`src/rtl/acc64_seq.sv`:
```
// Sequential accumulator: sums a programmed number of operand beats (each with its
// own carry-in) and hands the final sum, carry and sticky overflow to a consumer.
//
// state  | meaning
// IDLE   | waiting for start; outputs hold the previous run's result
// ACC    | accepting operand beats until rem reaches zero
// DONE   | result presented, waiting for out_ready
module acc64_seq #(
   parameter int WIDTH = 64,
   parameter int CNT_W = 8
) (
   input  logic             clk,
   input  logic             rst,
   input  logic             start,
   input  logic [CNT_W-1:0] len,
   input  logic             in_valid,
   input  logic [WIDTH-1:0] in_data,
   input  logic             in_cin,
   output logic             in_ready,
   output logic             out_valid,
   input  logic             out_ready,
   output logic [WIDTH-1:0] out_sum,
   output logic             out_carry,
   output logic             out_ovf,
   output logic [CNT_W-1:0] out_cnt,
   output logic             busy
);

   typedef enum logic [1:0] {
      S_IDLE = 2'd0,
      S_ACC  = 2'd1,
      S_DONE = 2'd2
   } state_t;

   state_t           state;
   logic [CNT_W-1:0] rem;
   logic [WIDTH:0]   sum_full;

   // The accumulator itself is the adder's first operand; the carry-out is only reported.
   assign sum_full = {1'b0, out_sum} + {1'b0, in_data} + (WIDTH+1)'(in_cin);

   always_ff @(posedge clk) begin
      if (rst) begin
         state     <= S_IDLE;
         rem       <= '0;
         out_sum   <= '0;
         out_carry <= 1'b0;
         out_ovf   <= 1'b0;
         out_cnt   <= '0;
         in_ready  <= 1'b0;
         out_valid <= 1'b0;
         busy      <= 1'b0;
      end else begin
         case (state)
            S_IDLE: begin
               if (start) begin
                  out_sum   <= '0;
                  out_carry <= 1'b0;
                  out_ovf   <= 1'b0;
                  out_cnt   <= '0;
                  rem       <= len;
                  busy      <= 1'b1;
                  if (len != '0) begin
                     state    <= S_ACC;
                     in_ready <= 1'b1;
                  end else begin
                     state     <= S_DONE;
                     out_valid <= 1'b1;
                  end
               end
            end
            S_ACC: begin
               if (in_valid) begin
                  out_sum   <= sum_full[WIDTH-1:0];
                  out_carry <= sum_full[WIDTH];
                  out_ovf   <= out_ovf | sum_full[WIDTH];
                  out_cnt   <= out_cnt + 1'b1;
                  rem       <= rem - 1'b1;
                  if (rem == CNT_W'(1)) begin
                     state     <= S_DONE;
                     in_ready  <= 1'b0;
                     out_valid <= 1'b1;
                  end
               end
            end
            S_DONE: begin
               if (out_ready) begin
                  state     <= S_IDLE;
                  out_valid <= 1'b0;
                  busy      <= 1'b0;
               end
            end
            default: begin
               state     <= S_IDLE;
               in_ready  <= 1'b0;
               out_valid <= 1'b0;
               busy      <= 1'b0;
            end
         endcase
      end
   end

endmodule

```
`config.mk`:
```
export PLATFORM = asap7
export DESIGN_NAME = acc64_seq
export DESIGN_NICKNAME = d
export VERILOG_FILES = /design/src/rtl/acc64_seq.sv
export SDC_FILE = /design/constraint.sdc
export NUM_CORES = 1
export LEC_CHECK = 0
export BUFFER_PORTS_ARGS = -buffer_cell BUFx4_ASAP7_75t_R
export CAP_MARGIN = 25
export CORE_UTILIZATION = 45
export CORNER = TC
export CTS_BUF_LIST = BUFx8_ASAP7_75t_R
export DETAILED_ROUTE_END_ITERATION = 7
export PLACE_DENSITY = 0.66
export SETUP_SLACK_MARGIN = 5.0
export SYNTH_ARGS = -nofsm -noshare
export SYNTH_HDL_FRONTEND = slang
export SYNTH_SLANG_ARGS = --single-unit
```
`constraint.sdc`:
```
# times in ps, capacitances in fF
create_clock -name clk -period 1244 [get_ports clk]
set_input_delay 62.2 -clock clk [delete_from_list [all_inputs] [get_ports clk]]
set_output_delay 62.2 -clock clk [all_outputs]
set_load 2 [all_outputs]
```
==> results of run 1 <==
==> logic make-up after synthesis <==
| group | count (synthesis) | synth area share (%) |
|---|---|---|
| AND/OR/NAND/NOR | 522 | 30.0 |
| XOR/XNOR | 108 | 10.9 |
| buffers and inverters | 183 | 6.43 |
| AO/OA/AOI/OAI | 458 | 34.4 |
| flip-flops | 87 | 15.8 |
| adder cells (fa/ha/maj) | 28 | 2.39 |
==> synth_stat cells (26+ instances only) <==
library cell	number
AO21x1	106
DFFHQNx1	87
OA211x2	69
AND4x1	28
INVx2	35
NOR2x1	32
OAI21x1	26
OR3x1	55
OR2x2	33
OA21x2	88
AND3x1	80
AOI21x1	45
XNOR2x2	84
MAJx2	26
AND2x2	188
BUFx2	41
INVx1	92
NAND2x1	64
==> layout by cell type, fill, tap and decap left out, types with 4 or more instances in the layout <==
master      n
NOR3x1      5
AO21x1    106
AND2x2    188
BUFx4     154
AND3x1     80
AND5x1      4
NOR2x1     32
XOR2x2     17
OA22x2      6
OR3x1      55
DFFHQNx1   87
OA211x2    69
NAND3x1    16
OA21x2     88
MAJx2      26
XNOR2x1     7
OR4x1      13
INVx3       8
AO32x1     14
OAI22x1     4
INVx1      93
INVx2      35
BUFx8       9
AO22x1     15
NAND2x1    64
OAI21x1    26
OR2x2      33
AO31x2      7
AOI21x1    45
AOI211x1   20
AND4x1     28
OA31x2     19
AOI221x1    4
AO221x1    25
XNOR2x2    84
==> stage by stage <==
step,util (%),hold WS (ps),std cells,instance area [sq um]
floorplan,-,57.7,1386,160
global placement,50.4,59.1,1634,177
detailed placement,50.4,61.9,1634,177
CTS,51.2,32.6,1650,179
global route,51.2,32.2,1650,179
finish,51.2,35.1,1650,179
==> where the power goes <==
part / internal, mW / switching (mW) / leakage (nW)
sequential: 0.0970 / 0.0112 / 19.3
clock: 0.0282 / 0.0376 / 3.02
combinational: 0.0934 / 0.0973 / 158
==> final timing paths <==
kind	start	to	slack [ps]	cells after the start
worst max-delay path	state[0]	out_cnt[7]	706	10
worst min-delay path	out_ready	busy	35	3
worst max register to register	state[0]	out_cnt[7]	706	10
worst min register to register	out_sum[34]	out_sum[34]	62	1
==> state kept, by name, indices dropped and copies added (netlist names) <==
signal	count
out_sum	64
in_ready	1
out_valid	1
state	2
rem	8
out_ovf	1
out_carry	1
busy	1
out_cnt	8
==> routing by layer <==
| metal | GRT usage, % | wire length [microns] |
|---|---|---|
| M2 | 27.9 | 1690 |
| M3 | 24.0 | 2070 |
| M4 | 3.19 | 460 |
| M7 | 0 | 0 |
| M6 | 0 | 0 |
| M5 | 2.45 | 116 |
==> worst register-to-register path, delay by kind of cell, from the launching register on <==
family	cells	stage delay (ps)
xor gates and xnor gates	1	30
buffers and inverters	2	77
DFF	1	86
and+or+nand+nor	7	335
==> final cells by class <==
cell class,count,area share [%]
tap,138,2.25
clock inverter,7,0.513
sequential,87,14.2
timing repair buffer,158,9.00
inverter,135,3.72
clock buffer,9,0.879
multi-input combinational,1116,69.5
==> qor.csv, run 1 <==
stage,metric,value,unit
status,status,"complete, no violations",
sta,fin_setup_tns,0,ps
layout,antenna_cells,0,
drt,via_per_inst,8.25,
clock_network,postCtsSetupRepairBufs,0,
global_routing,grt_overflow,0,
job,cap_violations,0,
layout,regArea,25.4,sq um
sta,rsz0062_at_grt,no,
drt,wirelength,4340,microns
floorplan,die_h,20.9,microns
worst_setup_path,cp_common_cell,OR3x1,
floorplan,initial_core_util,45.7,%
place,io_buffers,154,
synthesis,synth_top_area_cell,DFFHQNx1,
synthesis,yosysSeqAreaShare,15.8,%
place,dpl.hpwl,3430,microns
floorplan,die_x,20.9,microns
drt,vias,13606,
pwr,powerDensity,2040,nW/um^2
synthesis,synth_top_cell_area_share,15.8,%
drt,drt_iter0_markers,330,
clock_network,root_buffer,BUFx8,
drt,drc,0,
place,place_congestion,0.616,
layout,fin_nets,1587,
global_routing,grt_pass1_wl,6530,microns
floorplan,die_area,435,sq um
synthesis,syn_nets,1466,
clock_network,clk_pin_slew,21,ps
sta,tightestPinTransition,215,ps
global_routing,grt_pass1_vias,12343,
layout,drive_gt1_share,50.5,%
sta,max_freq,1860,MHz
synthesis,async_reset_ff_share,0,%
worst_setup_path,start_kind,flop,
sta,slew-limit-headroom,32.8,%
global_routing,grtUsageTotal,11.9,%
clock_network,max-clock-path-buffers,2,
synthesis,yosys_warnings,1,
pwr,vdd_drop_max,636,uV
clock_network,cts_tree,done,
clock_network,clk_latency,60,ps
sta,finClkSkew,4.62,ps
worst_setup_path,slowest_delay,110,ps
clock_network,cts_made_buffers,9,
synthesis,syn_area,160,sq um
clock_network,h-tree-depth,3,
sta,final_hold_viol_count,0,
synthesis,synth-main-ff-cell,DFFHQNx1,
clock_network,post_cts_resized,0,
clock_network,cts.sinks,87,
floorplan,design.core.area,350,sq um
sta,fin_crit_sh,43.2,%
synthesis,avgSynthCellArea,0.115,sq um
place,dp_slack,705,ps
drt,drtAntennaViolNets,0,
layout,syn2layout_area_growth,11.9,%
worst_setup_path,setup.worst_path.class,flop to flop,
floorplan,fp-row-count,69,
floorplan,top_level_ports,155,
worst_setup_path,crit_fanout,63,
sta,fin_crit,538,ps
layout,nFillCells,1950,
worst_setup_path,cp_top_family,simple AND/OR/NAND/NOR gates,
synthesis,synth_seq_cells,87,
worst_setup_path,arrival,585,ps
worst_setup_path,cp_data_required_time,1292,ps
pwr,p_leak,180,nW
synthesis,ys_types,48,
synthesis,synth_area_leaders,"DFFHQNx1 16%, AND2x2 10%, XNOR2x2 8.4%",
worst_setup_path,cp-end-kind,flop,
synthesis,syn_inst,1386,
worst_setup_path,crit_chain,INVx3 -> AND3x1 -> BUFx6f -> NOR2x1 -> OR3x1 -> OR2x2 -> OR3x1 -> OR3x1 -> XNOR2x2 -> AND2x2,
worst_setup_path,crit_path_top_delay_cell,NOR2x1,
sta,maxSlewViolCount,0,
sta,setup_viol,0,
worst_setup_path,worst-path-buf-inv,2,
hold_path,hold_class,input port to flop,
drt,drt-pass1-iter-count,4,
sta,setup_slack,706,ps
global_routing,grt_max_degree,64,
pwr,power.total,365,uW
layout,multi_input_area,124,sq um
drt,wl_per_cell,2.63,microns
clock_network,hold_buffers,0,
Power figures use the tool's default switching activity.
==> run 2, diff against run 1 <==
--- a/config.mk
+++ b/config.mk
@@ -11,7 +11,7 @@
 export CORNER = TC
 export CTS_BUF_LIST = BUFx8_ASAP7_75t_R
 export DETAILED_ROUTE_END_ITERATION = 7
-export PLACE_DENSITY = 0.66
+export PLACE_DENSITY = 0.69
 export SETUP_SLACK_MARGIN = 5.0
 export SYNTH_ARGS = -nofsm -noshare
 export SYNTH_HDL_FRONTEND = slang
==> constraint.sdc (replaced) <==
# times in ps, capacitances in fF
create_clock -name clk -period 460 [get_ports clk]
set_input_delay 23 -clock clk [delete_from_list [all_inputs] [get_ports clk]]
set_output_delay 23 -clock clk [all_outputs]
set_load 2 [all_outputs]
==> qor.csv, run 2 (same netlist as run 1, synthesis figures left out) <==
stage,metric,value,unit,change
hold_path,hold_path_depth,2,,-1
sta,fin_crit_sh,98.9,%,+56 points
clock_network,clk_latency,58,ps,about the same
floorplan,die_area,435,sq um,unchanged
status,status,"complete, no violations",,
floorplan,initial_core_util,45.7,%,unchanged
floorplan,design.core.area,350,sq um,unchanged
clock_network,cts.sinks,87,,unchanged
global_routing,grt_max_degree,47,,-27%
sta,final_hold_viol_count,0,,unchanged
global_routing,grtUsageTotal,12.0,%,+0.17 points
clock_network,max-clock-path-buffers,2,,unchanged
drt,vias,14011,,+3.0%
layout,largest_registers,"out_sum x64, out_cnt x8, rem x8",,
pwr,p_leak,185,nW,+2.7%
drt,drc,0,,unchanged
sta,finClkSkew,3.91,ps,-0.711 ps
drt,wl_per_cell,2.63,microns,+0.10%
drt,wl_m4,476,microns,+3.5%
sta,maxSlewViolCount,0,,unchanged
layout,drive_gt1_share,51.6,%,+1.0 points
place,dpl.hpwl,3510,microns,+2.4%
drt,via_per_inst,8.35,,+1.3%
place,dp_cells,1645,,+0.67%
clock_network,clk_pin_slew,19,ps,-2 ps
sta,slew-limit-headroom,60.9,%,+28 points
drt,drt_iter0_markers,339,,+2.7%
place,dp_slack,-6.31,ps,-711 ps
layout,antenna_cells,0,,unchanged
worst_setup_path,start_kind,flop,,
sta,setup_viol,0,,unchanged
floorplan,die_h,20.9,microns,unchanged
drt,drt-pass1-iter-count,4,,unchanged
drt,drtAntennaViolNets,0,,unchanged
drt,wirelength,4410,microns,+1.8%
worst_setup_path,arrival,498,ps,-87 ps
job,cap_violations,0,,unchanged
worst_setup_path,setup.worst_path.class,flop to flop,,
clock_network,root_buffer,BUFx8,,
global_routing,grt_pass1_vias,12312,,-0.25%
place,place_congestion,0.633,,+2.8%
sta,tightestPinTransition,125,ps,-90.0 ps
floorplan,top_level_ports,155,,unchanged
layout,largest-register,out_sum,,
sta,fin_setup_tns,0,ps,unchanged
worst_setup_path,reg2regPathDepth,14,,+4
sta,setup_slack,5.26,ps,-701 ps
place,io_buffers,154,,unchanged
pwr,vdd_drop_max,1940,uV,+210%
clock_network,h-tree-depth,3,,unchanged
clock_network,cts_made_buffers,9,,unchanged
hold_path,hold_class,input port to flop,,
layout,layout_common_cells,"188 x AND2x2, 154 x BUFx4, 105 x AO21x1",,
worst_setup_path,r2r-end,out_sum[48],,
drt,wl_m3,2180,microns,+5.4%
sta,hold_ws,6.10,ps,-29.0 ps
drt,highest_layer,M5,,
layout,syn2layout_area_growth,13.3,%,
hold_path,min-delay-start,rst,,
worst_setup_path,crit_fanout,4,,-94%
worst_setup_path,r2r_setup_slack,5,ps,-701 ps
hold_path,min_to,out_sum[44],,
sta,fin_crit,455,ps,-83.0 ps
clock_network,cts_tree,done,,
sta,max_freq,2200,MHz,+18%
drt,wl_m2,1640,microns,-2.5%
floorplan,die_x,20.9,microns,unchanged
layout,fin_nets,1615,,+1.8%
global_routing,grt_pass1_wl,6610,microns,+1.3%
layout,stdcell_count,1678,,+1.7%
sta,rsz0062_at_grt,yes,,
pwr,powerDensity,5420,nW/um^2,+170%
floorplan,fp-row-count,69,,unchanged
layout,final_common_cell,AND2x2,,
worst_setup_path,cp-end-kind,flop,,
layout,largest_reg_flops,64,,unchanged
worst_setup_path,cp_data_required_time,503,ps,-788 ps
worst_setup_path,crit-reg2reg-launch,out_sum[0],,
global_routing,grt_overflow,0,,unchanged
==> run 2: cell type report <==
cell class	count	area (sq um)
Multi-Input combinational cell	1116	124
Tap cell	138	4.02
Inverter	135	6.68
Fill cell	1962	169
Clock inverter	7	0.496
Clock buffer	9	1.57
Sequential cell	87	25.4
Timing Repair Buffer	186	18.7
==> run 2: worst max-delay path by stage <==
stage	start	to	slack, ps	cells after the start
global placement	out_sum[0]	out_sum[48]	-0.6	14
finish	out_sum[0]	out_sum[48]	5	14
floorplan	out_sum[0]	out_sum[48]	7	14
CTS	out_sum[0]	out_sum[32]	1	15
detailed placement	out_sum[0]	out_sum[48]	-6	14
global route	out_sum[0]	out_sum[32]	-9	15
==> run 2: stage by stage <==
step | util (%) | area (sq um) | power [mW]
after floorplan | - | 160 | 0.706
after global placement | 50.8 | 178 | 0.815
after detailed placement | 50.8 | 178 | 0.819
after CTS | 51.6 | 181 | 0.980
after global routing | 51.8 | 181 | 1.01
final | 51.8 | 181 | 0.983
==> run 2: what timing repair did <==
item | 4_1_cts | 5_1_grt
setup buffers | 10 | 6
hold buffers | 1 | 0
gates resized for setup | 0 | 2
endpoints found under the setup margin | 2 | 20
pin swaps | 7 | 14
endpoints found under the hold margin | 1 | 0
==> run 2: report_power, final <==
part,switching (mW),internal [mW]
combinational,0.267,0.257
clock,0.0923,0.0724
sequential,0.0305,0.263
==> run 2: critical path, stage by stage, from the launching register on <==
cell      delay, ps
DFFHQNx1         61
INVx2            14
FAx1             26
INVx2            16
FAx1             29
INVx1            16
MAJx2            32
MAJx2            31
AO211x2          29
AO221x2          38
AO221x2          44
OA21x2           30
OR3x1            32
AO21x1           24
AOI221x1         15
==> run 2: per-layer routing <==
metal  GRT usage (%)  up-vias
M6                 0        0
M5              2.42        0
M1                 -     5246
M4              2.55      131
M7                 0        -
M3              25.0      995
M2              28.1     7639
